File: config.mk
export PLATFORM = ihp-sg13g2
export DESIGN_NAME = uart_rx_fsm_flat
export DESIGN_NICKNAME = d
export VERILOG_FILES = /design/src/rtl/uart_rx_fsm_if.sv /design/src/rtl/uart_rx_fsm.sv /design/src/flat_wrapper.sv
export SDC_FILE = /design/constraint.sdc
export NUM_CORES = 1
export LEC_CHECK = 0
export BUFFER_PORTS_ARGS = -buffer_cell sg13g2_buf_4
export CORE_MARGIN = 20
export CORE_UTILIZATION = 40
export CTS_CLUSTER_DIAMETER = 60
export DETAILED_ROUTE_END_ITERATION = 8
export PLACE_DENSITY = 0.62
export REMOVE_ABC_BUFFERS = 1
export SLEW_MARGIN = 30
export SYNTH_ARGS = -nofsm -noshare
export SYNTH_HDL_FRONTEND = slang
export SYNTH_SLANG_ARGS = --single-unit
File: constraint.sdc
create_clock -name CLK -period 1.65 [get_ports CLK]
set_input_delay 0.2475 -clock CLK [delete_from_list [all_inputs] [get_ports CLK]]
set_output_delay 0.2475 -clock CLK [all_outputs]
set_load 0.03 [all_outputs]
File: src/rtl/uart_rx_fsm_if.sv
// Signal bundle between the UART receive frame controller and its
// sampler, deserializer and start/parity/stop check units.
interface uart_rx_fsm_if #(
    parameter int PRESCALE_W = 6
);
    logic                  RX_IN;
    logic                  PAR_EN;
    logic [PRESCALE_W-1:0] Prescale;
    logic                  sampled_bit;
    logic                  strt_glitch;
    logic                  par_err;
    logic                  stp_err;

    logic [PRESCALE_W-1:0] edge_cnt;
    logic [3:0]            bit_cnt;
    logic                  dat_samp_en;
    logic                  deser_en;
    logic                  strt_chk_en;
    logic                  par_chk_en;
    logic                  stp_chk_en;
    logic                  data_valid;

    // The frame controller owns the counters and strobes.
    modport master (
        input  RX_IN, PAR_EN, Prescale, sampled_bit,
        input  strt_glitch, par_err, stp_err,
        output edge_cnt, bit_cnt, dat_samp_en, deser_en,
        output strt_chk_en, par_chk_en, stp_chk_en, data_valid
    );

    modport slave (
        output RX_IN, PAR_EN, Prescale, sampled_bit,
        output strt_glitch, par_err, stp_err,
        input  edge_cnt, bit_cnt, dat_samp_en, deser_en,
        input  strt_chk_en, par_chk_en, stp_chk_en, data_valid
    );
endinterface

File: src/rtl/uart_rx_fsm.sv
// UART receive frame controller: start detection, oversample/bit counting,
// check-unit strobes and frame qualification.
//
//   state  | meaning
//   IDLE   | line idle, counters held at 0, waiting for RX_IN low
//   START  | start bit; strt_chk_en at CHK, glitch aborts to IDLE
//   DATA   | data bits 1..DATA_BITS; deser_en at CHK of each bit
//   PARITY | parity bit (only when latched PAR_EN); par_chk_en at CHK
//   STOP   | stop bit; stp_chk_en at CHK, data_valid at LAST if no error
module uart_rx_fsm #(
    parameter int DATA_BITS  = 8,
    parameter int PRESCALE_W = 6
) (
    input logic          CLK,
    input logic          RST,
    uart_rx_fsm_if.master bus
);

    localparam logic [2:0] IDLE   = 3'd0;
    localparam logic [2:0] START  = 3'd1;
    localparam logic [2:0] DATA   = 3'd2;
    localparam logic [2:0] PARITY = 3'd3;
    localparam logic [2:0] STOP   = 3'd4;

    logic [2:0]            state, state_nx;
    logic [PRESCALE_W-1:0] edge_q, edge_nx;
    logic [3:0]            bit_q, bit_nx;
    logic [PRESCALE_W-1:0] ps_q, ps_nx, ps_dec;
    logic                  pe_q, pe_nx;
    logic                  err_q, err_nx;
    logic                  samp_q;

    logic [PRESCALE_W-1:0] last_edge;
    logic [PRESCALE_W-1:0] chk_edge;
    logic                  at_last;
    logic                  at_chk;

    // Only 16 and 32 are honoured; anything else falls back to 8x.
    always_comb begin
        ps_dec = PRESCALE_W'(8);
        if (bus.Prescale == PRESCALE_W'(16))
            ps_dec = PRESCALE_W'(16);
        else if (bus.Prescale == PRESCALE_W'(32))
            ps_dec = PRESCALE_W'(32);
    end

    assign last_edge = ps_q - PRESCALE_W'(1);
    assign chk_edge  = (ps_q >> 1) + PRESCALE_W'(2);
    assign at_last   = (edge_q == last_edge);
    assign at_chk    = (edge_q == chk_edge);

    always_comb begin
        state_nx = state;
        edge_nx  = edge_q;
        bit_nx   = bit_q;
        ps_nx    = ps_q;
        pe_nx    = pe_q;
        err_nx   = err_q;

        if (state != IDLE) begin
            if (at_last) begin
                edge_nx = '0;
                bit_nx  = bit_q + 4'd1;
            end else begin
                edge_nx = edge_q + PRESCALE_W'(1);
            end
        end

        case (state)
            IDLE: begin
                edge_nx = '0;
                bit_nx  = '0;
                if (!bus.RX_IN) begin
                    state_nx = START;
                    ps_nx    = ps_dec;
                    pe_nx    = bus.PAR_EN;
                    err_nx   = 1'b0;
                end
            end
            START: begin
                if (at_chk && bus.strt_glitch) begin
                    state_nx = IDLE;
                    edge_nx  = '0;
                    bit_nx   = '0;
                end else if (at_last) begin
                    state_nx = DATA;
                end
            end
            DATA: begin
                if (at_last && (bit_q == 4'(DATA_BITS)))
                    state_nx = pe_q ? PARITY : STOP;
            end
            PARITY: begin
                if (at_chk)
                    err_nx = bus.par_err;
                if (at_last)
                    state_nx = STOP;
            end
            STOP: begin
                if (at_chk)
                    err_nx = err_q | bus.stp_err;
                if (at_last) begin
                    edge_nx = '0;
                    bit_nx  = '0;
                    // A low line on the last stop edge is the next start bit.
                    if (!bus.RX_IN) begin
                        state_nx = START;
                        ps_nx    = ps_dec;
                        pe_nx    = bus.PAR_EN;
                        err_nx   = 1'b0;
                    end else begin
                        state_nx = IDLE;
                    end
                end
            end
            default: begin
                state_nx = IDLE;
                edge_nx  = '0;
                bit_nx   = '0;
            end
        endcase
    end

    always_ff @(posedge CLK or negedge RST) begin
        if (!RST) begin
            state  <= IDLE;
            edge_q <= '0;
            bit_q  <= '0;
            ps_q   <= '0;
            pe_q   <= 1'b0;
            err_q  <= 1'b0;
            samp_q <= 1'b0;
        end else begin
            state  <= state_nx;
            edge_q <= edge_nx;
            bit_q  <= bit_nx;
            ps_q   <= ps_nx;
            pe_q   <= pe_nx;
            err_q  <= err_nx;
            samp_q <= (state_nx != IDLE);
        end
    end

    assign bus.edge_cnt    = edge_q;
    assign bus.bit_cnt     = bit_q;
    assign bus.dat_samp_en = samp_q;
    assign bus.strt_chk_en = (state == START)  && at_chk;
    assign bus.deser_en    = (state == DATA)   && at_chk;
    assign bus.par_chk_en  = (state == PARITY) && at_chk;
    assign bus.stp_chk_en  = (state == STOP)   && at_chk;
    assign bus.data_valid  = (state == STOP) && at_last &&
                             !(err_q || (at_chk && bus.stp_err));

endmodule

File: src/flat_wrapper.sv
// flat-port wrapper written by rule: the top's interface ports become plain ports
module uart_rx_fsm_flat 
#(
    parameter int DATA_BITS  = 8,
    parameter int PRESCALE_W = 6
)
  (CLK, RST, bus_RX_IN, bus_PAR_EN, bus_Prescale, bus_sampled_bit, bus_strt_glitch, bus_par_err, bus_stp_err, bus_edge_cnt, bus_bit_cnt, bus_dat_samp_en, bus_deser_en, bus_strt_chk_en, bus_par_chk_en, bus_stp_chk_en, bus_data_valid);
  uart_rx_fsm_if #(.PRESCALE_W(PRESCALE_W)) bus_i ();
  input logic CLK;
  input logic RST;
  input wire logic [$bits(bus_i.RX_IN)-1:0] bus_RX_IN;
  input wire logic [$bits(bus_i.PAR_EN)-1:0] bus_PAR_EN;
  input wire logic [$bits(bus_i.Prescale)-1:0] bus_Prescale;
  input wire logic [$bits(bus_i.sampled_bit)-1:0] bus_sampled_bit;
  input wire logic [$bits(bus_i.strt_glitch)-1:0] bus_strt_glitch;
  input wire logic [$bits(bus_i.par_err)-1:0] bus_par_err;
  input wire logic [$bits(bus_i.stp_err)-1:0] bus_stp_err;
  output wire logic [$bits(bus_i.edge_cnt)-1:0] bus_edge_cnt;
  output wire logic [$bits(bus_i.bit_cnt)-1:0] bus_bit_cnt;
  output wire logic [$bits(bus_i.dat_samp_en)-1:0] bus_dat_samp_en;
  output wire logic [$bits(bus_i.deser_en)-1:0] bus_deser_en;
  output wire logic [$bits(bus_i.strt_chk_en)-1:0] bus_strt_chk_en;
  output wire logic [$bits(bus_i.par_chk_en)-1:0] bus_par_chk_en;
  output wire logic [$bits(bus_i.stp_chk_en)-1:0] bus_stp_chk_en;
  output wire logic [$bits(bus_i.data_valid)-1:0] bus_data_valid;
  assign bus_i.RX_IN = bus_RX_IN;
  assign bus_i.PAR_EN = bus_PAR_EN;
  assign bus_i.Prescale = bus_Prescale;
  assign bus_i.sampled_bit = bus_sampled_bit;
  assign bus_i.strt_glitch = bus_strt_glitch;
  assign bus_i.par_err = bus_par_err;
  assign bus_i.stp_err = bus_stp_err;
  assign bus_edge_cnt = bus_i.edge_cnt;
  assign bus_bit_cnt = bus_i.bit_cnt;
  assign bus_dat_samp_en = bus_i.dat_samp_en;
  assign bus_deser_en = bus_i.deser_en;
  assign bus_strt_chk_en = bus_i.strt_chk_en;
  assign bus_par_chk_en = bus_i.par_chk_en;
  assign bus_stp_chk_en = bus_i.stp_chk_en;
  assign bus_data_valid = bus_i.data_valid;
  uart_rx_fsm #(.DATA_BITS(DATA_BITS), .PRESCALE_W(PRESCALE_W)) u_core (.CLK(CLK), .RST(RST), .bus(bus_i));
endmodule
# Word level (Yosys, flattened, before mapping)
# Index checks and enable logic that the tools add are counted.
classes:
  add_sub_neg: 4
  n_eq_ne: 12
  n_mux: 33
  bitwise: 1
  reduce_logical: 19
op_table:
  columns: ["op", "n"]
  rows:
  - ["two-way mux 6 bit", 8]
  - ["two-way mux 3 bit", 7]
  - ["case mux 6 bit (3 select lines)", 1]
  - ["two-way mux 4 bit", 4]
  - ["case mux 3 bit (5 select lines)", 1]
  - ["== test 6 bit", 2]
  - ["case mux 4 bit (3 select lines)", 1]
  - ["case mux 6 bit (2 select lines)", 1]
  - ["logical AND 1 bit", 9]
  - ["nonzero test 3 bit", 3]
  - ["two-way mux 1 bit", 8]
  - ["adder 5 x 2 -> 6 bit (second input constant)", 1]
  - ["adder 6 x 1 -> 6 bit (second input constant)", 1]
  - ["== test 3 x 2 -> 1 bit (second input constant)", 2]
  - ["== test 6 x 5 -> 1 bit (second input constant)", 1]
  - ["== test 6 bit (second input constant)", 1]
  - ["subtractor 6 x 1 -> 6 bit (second input constant)", 1]
  - ["adder 4 x 1 -> 4 bit (second input constant)", 1]
  - ["== test 4 bit (second input constant)", 1]
  - ["!= test 2 x 1 -> 1 bit (second input constant)", 2]
  - ["== test 3 x 1 -> 1 bit (second input constant)", 1]
  - ["== test 3 bit (second input constant)", 1]
  - ["logical NOT 3 bit", 1]
  - ["case mux 1 bit (3 select lines)", 1]
  - ["other kinds (9)", 9]
word_totals:
  reg_bits: 22
  out_inout_bits: 16

# Longest topological paths before layout
# Gate-level depths: netlist of run 1.
logic_depth:
  word_depth: 6
  ltp_mapped: 7

# Worst setup path after synthesis of run 1
# No wires, ideal clock.
synth_path:
  path_kind: "reg2out"
  startpoint: "register u_core.edge_q[5] (netlist: u_core.bus.edge_cnt[5])"
  endpoint: "output bus_data_valid"
  t_arrival_ns: 1.140
  required_time_ns: 1.402
  path_slack_ns: 0.262
  stages_incl_launch_ff: 7
  cell_sequence: "dfrbpq_1 -> xor2_1 -> mux2_1 -> a21o_2 -> and2_1 -> buf_4 -> and4_1"
synth_via:
  elab_chain_len: 5
  elab_cells_between_ends: 7
  classes_between: "eq/ne: 2; reduce/logical: 5"
synth_rtl:
  columns: ["item", "line_no", "rtl"]
  rows:
  - ["start: declaration", "uart_rx_fsm.sv:26", "logic [PRESCALE_W-1:0] edge_q, edge_nx;"]
  - ["start signal: assignment", "uart_rx_fsm.sv:135", "edge_q <= edge_nx;"]
  - ["== test 6 bit", "uart_rx_fsm.sv:50", "assign at_chk = (edge_q == chk_edge);"]
  - ["logical AND 1 bit", "uart_rx_fsm.sv:152", "!(err_q || (at_chk && bus.stp_err));"]
  - ["logical OR 1 bit", "uart_rx_fsm.sv:152", null]
  - ["logical NOT 1 bit", "uart_rx_fsm.sv:152", null]
  - ["logical AND 1 bit *", "uart_rx_fsm.sv:151", "assign bus.data_valid = (state == STOP) && at_last &&"]
  - ["end: declaration", "flat_wrapper.sv:25", "output wire logic [$bits(bus_i.data_valid)-1:0] bus_data_valid;"]
# Every way passes the cells marked *; elsewhere a longest branch is shown, timed or not.

# Worst setup path after layout of run 1
layout_path:
  startpoint: "register u_core.ps_q[5]"
  endpoint: "output bus_data_valid"
layout_via:
  elab_chain_len: 6
  elab_cells_between_ends: 9
  classes_between: "add/sub: 2; eq/ne: 2; reduce/logical: 5"
layout_rtl:
  columns: ["item", "line_no", "rtl"]
  rows:
  - ["start: declaration", "uart_rx_fsm.sv:28", "logic [PRESCALE_W-1:0] ps_q, ps_nx, ps_dec;"]
  - ["start signal: assignment", "uart_rx_fsm.sv:137", "ps_q <= ps_nx;"]
  - ["adder 5 x 2 -> 6 bit", "uart_rx_fsm.sv:48", "assign chk_edge = (ps_q >> 1) + PRESCALE_W'(2);"]
  - ["== test 6 bit", "uart_rx_fsm.sv:50", null]
  - ["logical AND 1 bit", "uart_rx_fsm.sv:152", null]
  - ["logical OR 1 bit", "uart_rx_fsm.sv:152", null]
  - ["logical NOT 1 bit", "uart_rx_fsm.sv:152", null]
  - ["logical AND 1 bit *", "uart_rx_fsm.sv:151", null]
# Marks and branches as above.

==> out/metrics.csv, run 1 <==
stage,metric,value,unit
floorplanning,Starting Density,43.6,%
setup_path,worst reg2reg path depth,7,
pwr,Clock Power Share,25.4,%
pwr,sw frac,13.5,%
drt,Vias/cell,6.01,
status,status,"finished, final reports clean",
pwr,Power Density,315,nW/um2
setup_path,worst reg2reg setup slack,0.21,ns
clocking,root buf cell,buf_4,
cells_and_area,Multi-input gate area,1160,um2
pwr,Final Total Pwr,0.847,mW
setup_path,Worst EP required,1.40,ns
yosys,top-count cell post-synth,dfrbpq_1,
global_routing,global route overflow,0,
drt,Metal3 WL,1880,um
global_routing,antenna violations before repair,0,
clocking,clock sink count,19,
drt,number of routed nets with antenna violations,0,
pwr,Peak VDD IR,6.76,mV
clocking,CTS max path bufs,2,
cells_and_area,Layout area overhead,23.3,%
floorplanning,Core Region,5000,um2
floorplanning,row count,18,
sta,clk_skew,0.00535,ns
yosys,Post-Syn Area,2180,um2
cells_and_area,Fillers,294,
drt,# DRC,0,
sta,RSZ-0062 raised after global routing,no,
cells_and_area,final instance area,2690,um2
setup_path,Critical R2R Launch,u_core.ps_q[5]$_DFFE_PN0P_,
setup_path,WS Path Type,reg -> out,
sta,Fmax,0.638,GHz
sta,Setup TNS,0,ns
yosys,Yosys top cell by area,dfrbpq_1,
sta,min Tclk post-route,1.57,ns
place,dpl hpwl,3600,um
setup_path,startpoint type of the worst setup path,flip-flop,
floorplanning,Tapcell Cnt,0,
pwr,internal power,0.733,mW
drt,Metal4 routed WL,144,um
clocking,H-tree Lvls,2,
global_routing,largest net degree at the start of global routing,9,
pwr,Logic pwr share,3.3,%
drt,DRT iter0 DRCs,55,
cells_and_area,flip-flop and latch area,933,um2
place,Post-DP Area,2590,um2
sta,max-slew violation count,0,
place,routability congestion estimate from global placement,0.489,
clocking,CTS tree,built,
sta,Final Hold Fails,0,
yosys,Synth top area share,42.7,%
cells_and_area,ANT cells,0,
clocking,Hold Buf Count CTS,0,
cells_and_area,fin nets,198,
floorplanning,# IOs,30,
drt,highest routed metal layer,Metal4,
cells_and_area,share of layout cells above drive strength 1,20.8,%
yosys,register area share after synthesis,42.7,%
pwr,Leakage,157,nW
sta,final hold slack,0.246,ns
sta,Final setup viols,0,
yosys,YS warnings,1,
worst_hold_path,Hold Crit Class,in -> async,
sta,Final Cycle Share,95.0,%
floorplanning,die area,13000,um2
global_routing,first-pass GRT wire length,7020,um
run,MaxCap Viol Count,0,
yosys,cell count after synthesis,144,
floorplanning,width of the die,114,um
yosys,syn avg cell area,15.1,um2
drt,Post-Route WL,4480,um
clocking,Worst-Skew Late Latency,0.19,ns
sta,Slew @ Worst Pin,0.357,ns
yosys,Yosys cell types,27,
pwr,Seq pwr share,71.3,%
clocking,clock transition at the registers of the reported paths,0.04,ns
yosys,#FFs+latches synth,19,
drt,TritonRoute pass-1 iters,4,
global_routing,total track usage,5.10,%
floorplanning,Die H,114,um
yosys,Synth Flop Type,dfrbpq_1,
yosys,most frequent cells after synthesis,"19 x dfrbpq_1, 14 x o21ai_1, 13 x nor2_1",
drt,vias after detailed routing,1100,
pwr,NetSw,0.114,mW
clocking,Num CTS Buffers,5,
global_routing,vias in the first global route,1106,
place,Port Buffers,28,
setup_path,Worst Path Arrival,1.32,ns
setup_path,CP endpoint kind,output port,
setup_path,worst-path maximum fanout,6,
sta,max-fanout violation count,0,
yosys,Area contributors post-synth,"dfrbpq_1 43%, o21ai_1 5.8%, nor2_1 4.3%",
setup_path,FF-to-FF End,u_core.bus.dat_samp_en$_DFF_PN0_,
drt,wl on Metal2,2450,um
drt,wire per inst,24.5,um
sta,relative slew slack,85.8,%
placed cells by master, fill, tap and decap left out, types with 7 or more instances in the layout:
cell type   n
buf_4      33
dfrbpq_1   18
and2_1      8
nand3_1     9
o21ai_1    14
inv_1      12
nand2_1    11
nor2_1     13
buf_1       7
layer usage:
| metal | GRT usage, % | vias up |
|---|---|---|
| Metal1 | - | 587 |
| Metal2 | 14.0 | 490 |
| Metal3 | 7.30 | 23 |
| Metal4 | 0 | 0 |
| Metal5 | 0 | - |
power groups by stage:
stage / combinational, mW / sequential [mW] / clock [mW]
after global routing: 0.0304 / 0.603 / 0.240
final: 0.0278 / 0.604 / 0.216
after detailed placement: 0.0284 / 0.611 / 0
after global placement: 0.0273 / 0.611 / 0
after CTS: 0.0286 / 0.604 / 0.222
after floorplan: 0.00403 / 0.611 / 0
timing repair:
action / CTS / global route
endpoints found under the setup margin: 0 / 2
setup buffers: 0 / 3
resized for setup: 0 / 1
logic make-up (layout without fill, tap and decap cells):
| logic type | Yosys count | count (layout) | synth area share, % |
|---|---|---|---|
| AND/OR/NAND/NOR | 68 | 68 | 28.6 |
| XOR/XNOR | 11 | 11 | 7.33 |
| flip-flops | 19 | 19 | 42.7 |
| multiplexers | 5 | 5 | 4.16 |
| buffers and inverters | 13 | 52 | 4.08 |
| AO/OA/AOI/OAI | 28 | 28 | 13.1 |
worst max path at each step:
| stage | endpoint | start | cells past startpoint | slack [ns] |
|---|---|---|---|---|
| after global routing | bus_data_valid | u_core.bus.edge_cnt[2]$_DFF_PN0_ | 5 | 0.01 |
| after floorplan | bus_data_valid | u_core.bus.edge_cnt[5]$_DFF_PN0_ | 5 | 0.26 |
| final | bus_data_valid | u_core.ps_q[5]$_DFFE_PN0P_ | 6 | 0.08 |
| after CTS | bus_data_valid | u_core.bus.edge_cnt[5]$_DFF_PN0_ | 6 | 0.04 |
| after detailed placement | u_core.bus.dat_samp_en$_DFF_PN0_ | u_core.bus.edge_cnt[5]$_DFF_PN0_ | 7 | 0.19 |
| after global placement | u_core.bus.dat_samp_en$_DFF_PN0_ | u_core.bus.edge_cnt[5]$_DFF_PN0_ | 7 | 0.26 |
sequential cells by signal, summed over array words and instances (netlist names):
| name | cells |
|---|---|
| u_core.bus.edge_cnt | 6 |
| u_core.bus.bit_cnt | 4 |
| u_core.ps_q | 3 |
| u_core.state | 3 |
| u_core.bus.dat_samp_en | 1 |
| u_core.err_q | 1 |
| u_core.pe_q | 1 |
worst max-delay path, cell delays in order, from the launching register on:
cell and delay, ns:
dfrbpq_1 0.23, xor2_1 0.18, mux2_1 0.13, a21o_2 0.15
and2_1 0.16, and4_1 0.17, buf_4 0.11
stage by stage:
| stage | utilization [%] | worst slack [ns] | instances |
|---|---|---|---|
| after global routing | 53.8 | 0.0102 | 183 |
| final | 53.8 | 0.0828 | 183 |
| after floorplan | - | 0.263 | 142 |
| after detailed placement | 51.7 | 0.193 | 174 |
| after CTS | 53.3 | 0.0352 | 180 |
| after global placement | 51.7 | 0.261 | 174 |
final cells by class:
class,instances,area share [%]
clock buffer,5,2.70
clock inverter,1,0.203
inverter,11,2.23
multi-input combinational,112,43.1
sequential,19,34.7
timing repair buffer,35,17.0
Power figures use the tool's default switching activity.
==> run 2, diff against run 1 <==
==> constraint.sdc (replaced) <==
create_clock -name CLK -period 1.9 [get_ports CLK]
set_input_delay 0.285 -clock CLK [delete_from_list [all_inputs] [get_ports CLK]]
set_output_delay 0.285 -clock CLK [all_outputs]
set_load 0.03 [all_outputs]
==> out/metrics.csv, run 2 (same netlist as run 1, synthesis figures left out) <==
stage,metric,value,unit
pwr,NetSw,0.0964,mW
place,placed cells,174,
setup_path,Worst Path Arrival,1.33,ns
pwr,Power Density,275,nW/um2
setup_path,Critical R2R Launch,u_core.bus.edge_cnt[5]$_DFF_PN0_,
floorplanning,Die H,114,um
floorplanning,row count,18,
sta,Final setup viols,0,
sta,max-fanout violation count,0,
sta,Setup TNS,0,ns
drt,# DRC,0,
clocking,Post-CTS Resized,0,
cells_and_area,fin nets,195,
setup_path,worst reg2reg path depth,7,
drt,DRT iter0 DRCs,69,
drt,TritonRoute pass-1 iters,4,
drt,Post-Route WL,4240,um
worst_hold_path,Hold Crit Class,in -> async,
floorplanning,Core Region,5000,um2
cells_and_area,most frequent cells in the layout,"33 x buf_4, 19 x dfrbpq_1, 14 x o21ai_1",
floorplanning,# IOs,30,
cells_and_area,max reg flops,6,
global_routing,antenna violations before repair,0,
drt,vias after detailed routing,1098,
floorplanning,width of the die,114,um
global_routing,vias in the first global route,1108,
clocking,clock sink count,19,
cells_and_area,final core occ,53.3,%
pwr,sw frac,13.1,%
setup_path,worst reg2reg setup slack,0.48,ns
setup_path,FF-to-FF End,u_core.bus.dat_samp_en$_DFF_PN0_,
cells_and_area,Layout area overhead,22.2,%
clocking,Hold Buf Count CTS,0,
clocking,clock transition at the registers of the reported paths,0.04,ns
clocking,root buf cell,buf_4,
floorplanning,Starting Density,43.6,%
place,dpl hpwl,3530,um
sta,clk_skew,0.00377,ns
clocking,"Setup Fix Bufs, Post-CTS",0,
floorplanning,die area,13000,um2
clocking,Num CTS Buffers,5,
pwr,Logic pwr share,3.3,%
sta,Slew @ Worst Pin,0.360,ns
cells_and_area,ANT cells,0,
setup_path,worst-path maximum fanout,6,
global_routing,global route overflow,0,
cells_and_area,share of layout cells above drive strength 1,20.6,%
setup_path,Worst EP required,1.62,ns
sta,Fmax,0.620,GHz
sta,relative slew slack,85.6,%
sta,Final Cycle Share,84.9,%
pwr,Leakage,162,nW
setup_path,WS Path Type,reg -> out,
place,Port Buffers,28,
setup_path,CP endpoint kind,output port,
status,status,"finished, final reports clean",
place,routability congestion estimate from global placement,0.489,
cells_and_area,flip-flop and latch area,931,um2
global_routing,first-pass GRT wire length,6870,um
pwr,Peak VDD IR,2.41,mV
pwr,Final Total Pwr,0.733,mW
drt,wire per inst,23.5,um
global_routing,largest net degree at the start of global routing,9,
pwr,Clock Power Share,25.2,%
floorplanning,Tapcell Cnt,0,
sta,Final Hold Fails,0,
cells_and_area,Multi-input gate area,1160,um2
sta,RSZ-0062 raised after global routing,no,
run,MaxCap Viol Count,0,
sta,max-slew violation count,0,
sta,min Tclk post-route,1.61,ns
cells_and_area,"commonest non-fill, non-tap cell in the layout",buf_4,
setup_path,startpoint type of the worst setup path,flip-flop,
cells_and_area,Fillers,283,
clocking,CTS max path bufs,2,
pwr,internal power,0.637,mW
clocking,Worst-Skew Late Latency,0.19,ns
drt,number of routed nets with antenna violations,0,
drt,Vias/cell,6.10,
cells_and_area,Post-Layout Cell Count,180,
pwr,Seq pwr share,71.6,%
clocking,CTS tree,built,
clocking,H-tree Lvls,2,
global_routing,total track usage,4.93,%
run 2: cell type report:
cell class	instances	area share [%]
flip-flops and latches	19	34.9
multi-input cells	112	43.5
inverters	11	2.25
clock inverters	1	0.204
repair buffers	32	16.3
clock buffers	5	2.72
run 2: per-layer routing:
layer	vias to the layer above	wire length (um)	global-route usage (%)
Metal1	581	-	-
Metal2	489	2330	12.9
Metal3	28	1780	7.50
Metal4	0	133	0
Metal5	-	0	0
run 2: worst max-delay path, cell delays in order (launching register included):
cell	delay, ns
dfrbpq_1	0.25
xor2_1	0.17
mux2_1	0.13
a21o_2	0.14
and2_1	0.16
and4_1	0.17
buf_4	0.11
run 2: per-stage QoR:
step / instance area, um2 / setup slack, ns / hold WS (ns)
2_1_floorplan: 2150 / 0.475 / 0.309
3_3_place_gp: 2590 / 0.507 / 0.324
3_5_place_dp: 2590 / 0.489 / 0.332
4_1_cts: 2660 / 0.269 / 0.280
5_1_grt: 2660 / 0.180 / 0.274
6_report: 2660 / 0.288 / 0.286
run 2: power groups by stage:
stage | registers, mW | clock network (mW) | logic (mW)
after floorplan | 0.531 | 0 | 0.00350
after global placement | 0.530 | 0 | 0.0237
after detailed placement | 0.530 | 0 | 0.0243
after CTS | 0.524 | 0.190 | 0.0243
after global routing | 0.524 | 0.208 | 0.0260
final | 0.525 | 0.185 | 0.0241
run 2: worst max path at each step:
stage                                      from                                to  slack [ns]  cells past startpoint
2_1_floorplan  u_core.bus.edge_cnt[5]$_DFF_PN0_                    bus_data_valid        0.48                      5
3_3_place_gp   u_core.bus.edge_cnt[5]$_DFF_PN0_  u_core.bus.dat_samp_en$_DFF_PN0_        0.51                      7
3_5_place_dp   u_core.bus.edge_cnt[5]$_DFF_PN0_                    bus_data_valid        0.49                      6
4_1_cts        u_core.bus.edge_cnt[5]$_DFF_PN0_                    bus_data_valid        0.27                      6
5_1_grt        u_core.bus.edge_cnt[5]$_DFF_PN0_                    bus_data_valid        0.18                      6
6_report       u_core.bus.edge_cnt[5]$_DFF_PN0_                    bus_data_valid        0.29                      6
==> run 3, diff against run 2 <==
--- a/config.mk
+++ b/config.mk
@@ -10,7 +10,7 @@
 export CORE_UTILIZATION = 40
 export CTS_CLUSTER_DIAMETER = 60
 export DETAILED_ROUTE_END_ITERATION = 8
-export PLACE_DENSITY = 0.62
+export PLACE_DENSITY = 0.64
 export REMOVE_ABC_BUFFERS = 1
 export SLEW_MARGIN = 30
 export SYNTH_ARGS = -nofsm -noshare
==> constraint.sdc (replaced) <==
create_clock -name CLK -period 1.35 [get_ports CLK]
set_input_delay 0.2025 -clock CLK [delete_from_list [all_inputs] [get_ports CLK]]
set_output_delay 0.2025 -clock CLK [all_outputs]
set_load 0.03 [all_outputs]
==> out/metrics.csv, run 3 (same netlist as run 1, synthesis figures left out) <==
stage,metric,value,unit
drt,number of routed nets with antenna violations,0,
global_routing,vias in the first global route,1185,
setup_path,Worst Path Arrival,1.12,ns
pwr,Logic pwr share,3.3,%
setup_path,Worst EP required,1.15,ns
clocking,root buf cell,buf_4,
pwr,sw frac,14.0,%
floorplanning,Starting Density,43.6,%
pwr,Clock Power Share,25.9,%
floorplanning,row count,18,
status,status,"finished, final reports clean",
drt,Vias/cell,5.67,
sta,relative slew slack,90.5,%
floorplanning,Tapcell Cnt,0,
setup_path,CP endpoint kind,output port,
floorplanning,die area,13000,um2
worst_hold_path,Hold Crit Class,in -> async,
sta,max-slew violation count,0,
clocking,CTS max path bufs,2,
sta,Fmax,0.758,GHz
place,routability congestion estimate from global placement,0.498,
sta,RSZ-0062 raised after global routing,yes,
sta,Final Hold Fails,0,
pwr,Power Density,361,nW/um2
clocking,Hold Buf Count CTS,0,
sta,clk_skew,0.00751,ns
clocking,CTS tree,built,
pwr,Leakage,152,nW
global_routing,total track usage,5.23,%
drt,# DRC,0,
global_routing,largest net degree at the start of global routing,9,
floorplanning,# IOs,30,
sta,max-fanout violation count,0,
cells_and_area,final core occ,57.8,%
setup_path,worst reg2reg setup slack,0.05,ns
drt,DRT iter0 DRCs,66,
floorplanning,Die H,114,um
sta,Slew @ Worst Pin,0.237,ns
clocking,Num CTS Buffers,5,
pwr,internal power,0.897,mW
drt,wire per inst,22.3,um
place,dpl hpwl,3600,um
run,MaxCap Viol Count,0,
drt,vias after detailed routing,1162,
drt,Post-Route WL,4570,um
cells_and_area,Layout area overhead,32.6,%
global_routing,antenna violations before repair,0,
cells_and_area,share of layout cells above drive strength 1,23.9,%
drt,TritonRoute pass-1 iters,4,
clocking,H-tree Lvls,2,
setup_path,startpoint type of the worst setup path,flip-flop,
cells_and_area,ANT cells,0,
cells_and_area,max reg flops,6,
global_routing,global route overflow,0,
clocking,clock sink count,19,
setup_path,WS Path Type,reg -> out,
sta,final hold slack,0.208,ns
pwr,Seq pwr share,70.9,%
sta,min Tclk post-route,1.32,ns
pwr,NetSw,0.146,mW
cells_and_area,fin nets,220,
clocking,clock transition at the registers of the reported paths,0.04,ns
sta,Final setup viols,0,
pwr,Final Total Pwr,1.04,mW
setup_path,worst-path maximum fanout,3,
cells_and_area,most frequent cells in the layout,"32 x buf_4, 28 x buf_1, 14 x o21ai_1",
clocking,Worst-Skew Late Latency,0.19,ns
global_routing,first-pass GRT wire length,7390,um
place,Port Buffers,28,
pwr,Peak VDD IR,4.23,mV
cells_and_area,"commonest non-fill, non-tap cell in the layout",buf_4,
floorplanning,Core Region,5000,um2
floorplanning,width of the die,114,um
sta,Final Cycle Share,97.7,%
==> run 3: changes by cell type in the layout (fill, tap and decap cells not counted), sizes merged <==
cell,change
buf,+25
==> run 3: critical path: stages (launching register included) <==
cell and delay, ns:
dfrbpq_2 0.20, xor2_1 0.14, mux2_1 0.18, a21o_2 0.14, and2_2 0.09, and4_1 0.09
buf_8 0.09
==> run 3: power by group through the flow <==
stage	combinational (mW)	clock (mW)	sequential [mW]
CTS	0.0348	0.282	0.738
global route	0.0376	0.313	0.737
floorplan	0.00492	0	0.747
finish	0.0342	0.270	0.739
global placement	0.0332	0	0.746
detailed placement	0.0346	0	0.746
==> run 3: cell type report <==
class,instances,area (um2)
Clock buffer,5,72.6
Clock inverter,1,5.44
Fill cell,265,2110
Inverter,11,59.9
Multi-Input combinational cell,112,1180
Sequential cell,19,942
Timing Repair Buffer,57,628
==> run 3: path summary, 6_finish.rpt <==
path | startpoint | endpoint | cells past startpoint
max | u_core.ps_q[5]$_DFFE_PN0P_ | bus_data_valid | 6
min | RST | u_core.err_q$_DFFE_PN0P_ | 1
max reg2reg | u_core.ps_q[5]$_DFFE_PN0P_ | u_core.ps_q[4]$_DFFE_PN0P_ | 7
min reg2reg | u_core.ps_q[5]$_DFFE_PN0P_ | u_core.ps_q[5]$_DFFE_PN0P_ | 1
max in group asynchronous | RST | u_core.state[0]$_DFF_PN0_ | 2
min in group CLK | bus_PAR_EN | u_core.pe_q$_DFFE_PN0P_ | 2
==> run 3: per-stage QoR <==
step	TNS (ns)	instance area, um2	cells	setup WS, ns
2_1_floorplan	0	2150	142	0.00784
3_3_place_gp	0	2660	184	0.0835
3_5_place_dp	0	2660	184	0.0777
4_1_cts	0	2800	195	0.00360
5_1_grt	-0.234	2890	205	-0.0427
6_report	0	2890	205	0.0314
==> run 3: metal layers <==
layer,GRT usage [%],wire length (um),up-vias
Metal1,-,-,634
Metal2,13.1,2420,495
Metal3,8.35,2050,33
Metal4,0,101,0
Metal5,0,0,-
==> run 3: what timing repair did <==
action | 4_1_cts | 5_1_grt
gates resized for setup | 7 | 5
cloned | 0 | 0
pin swaps | 3 | 6
setup endpoints to repair | 5 | 15
setup buffers | 5 | 10
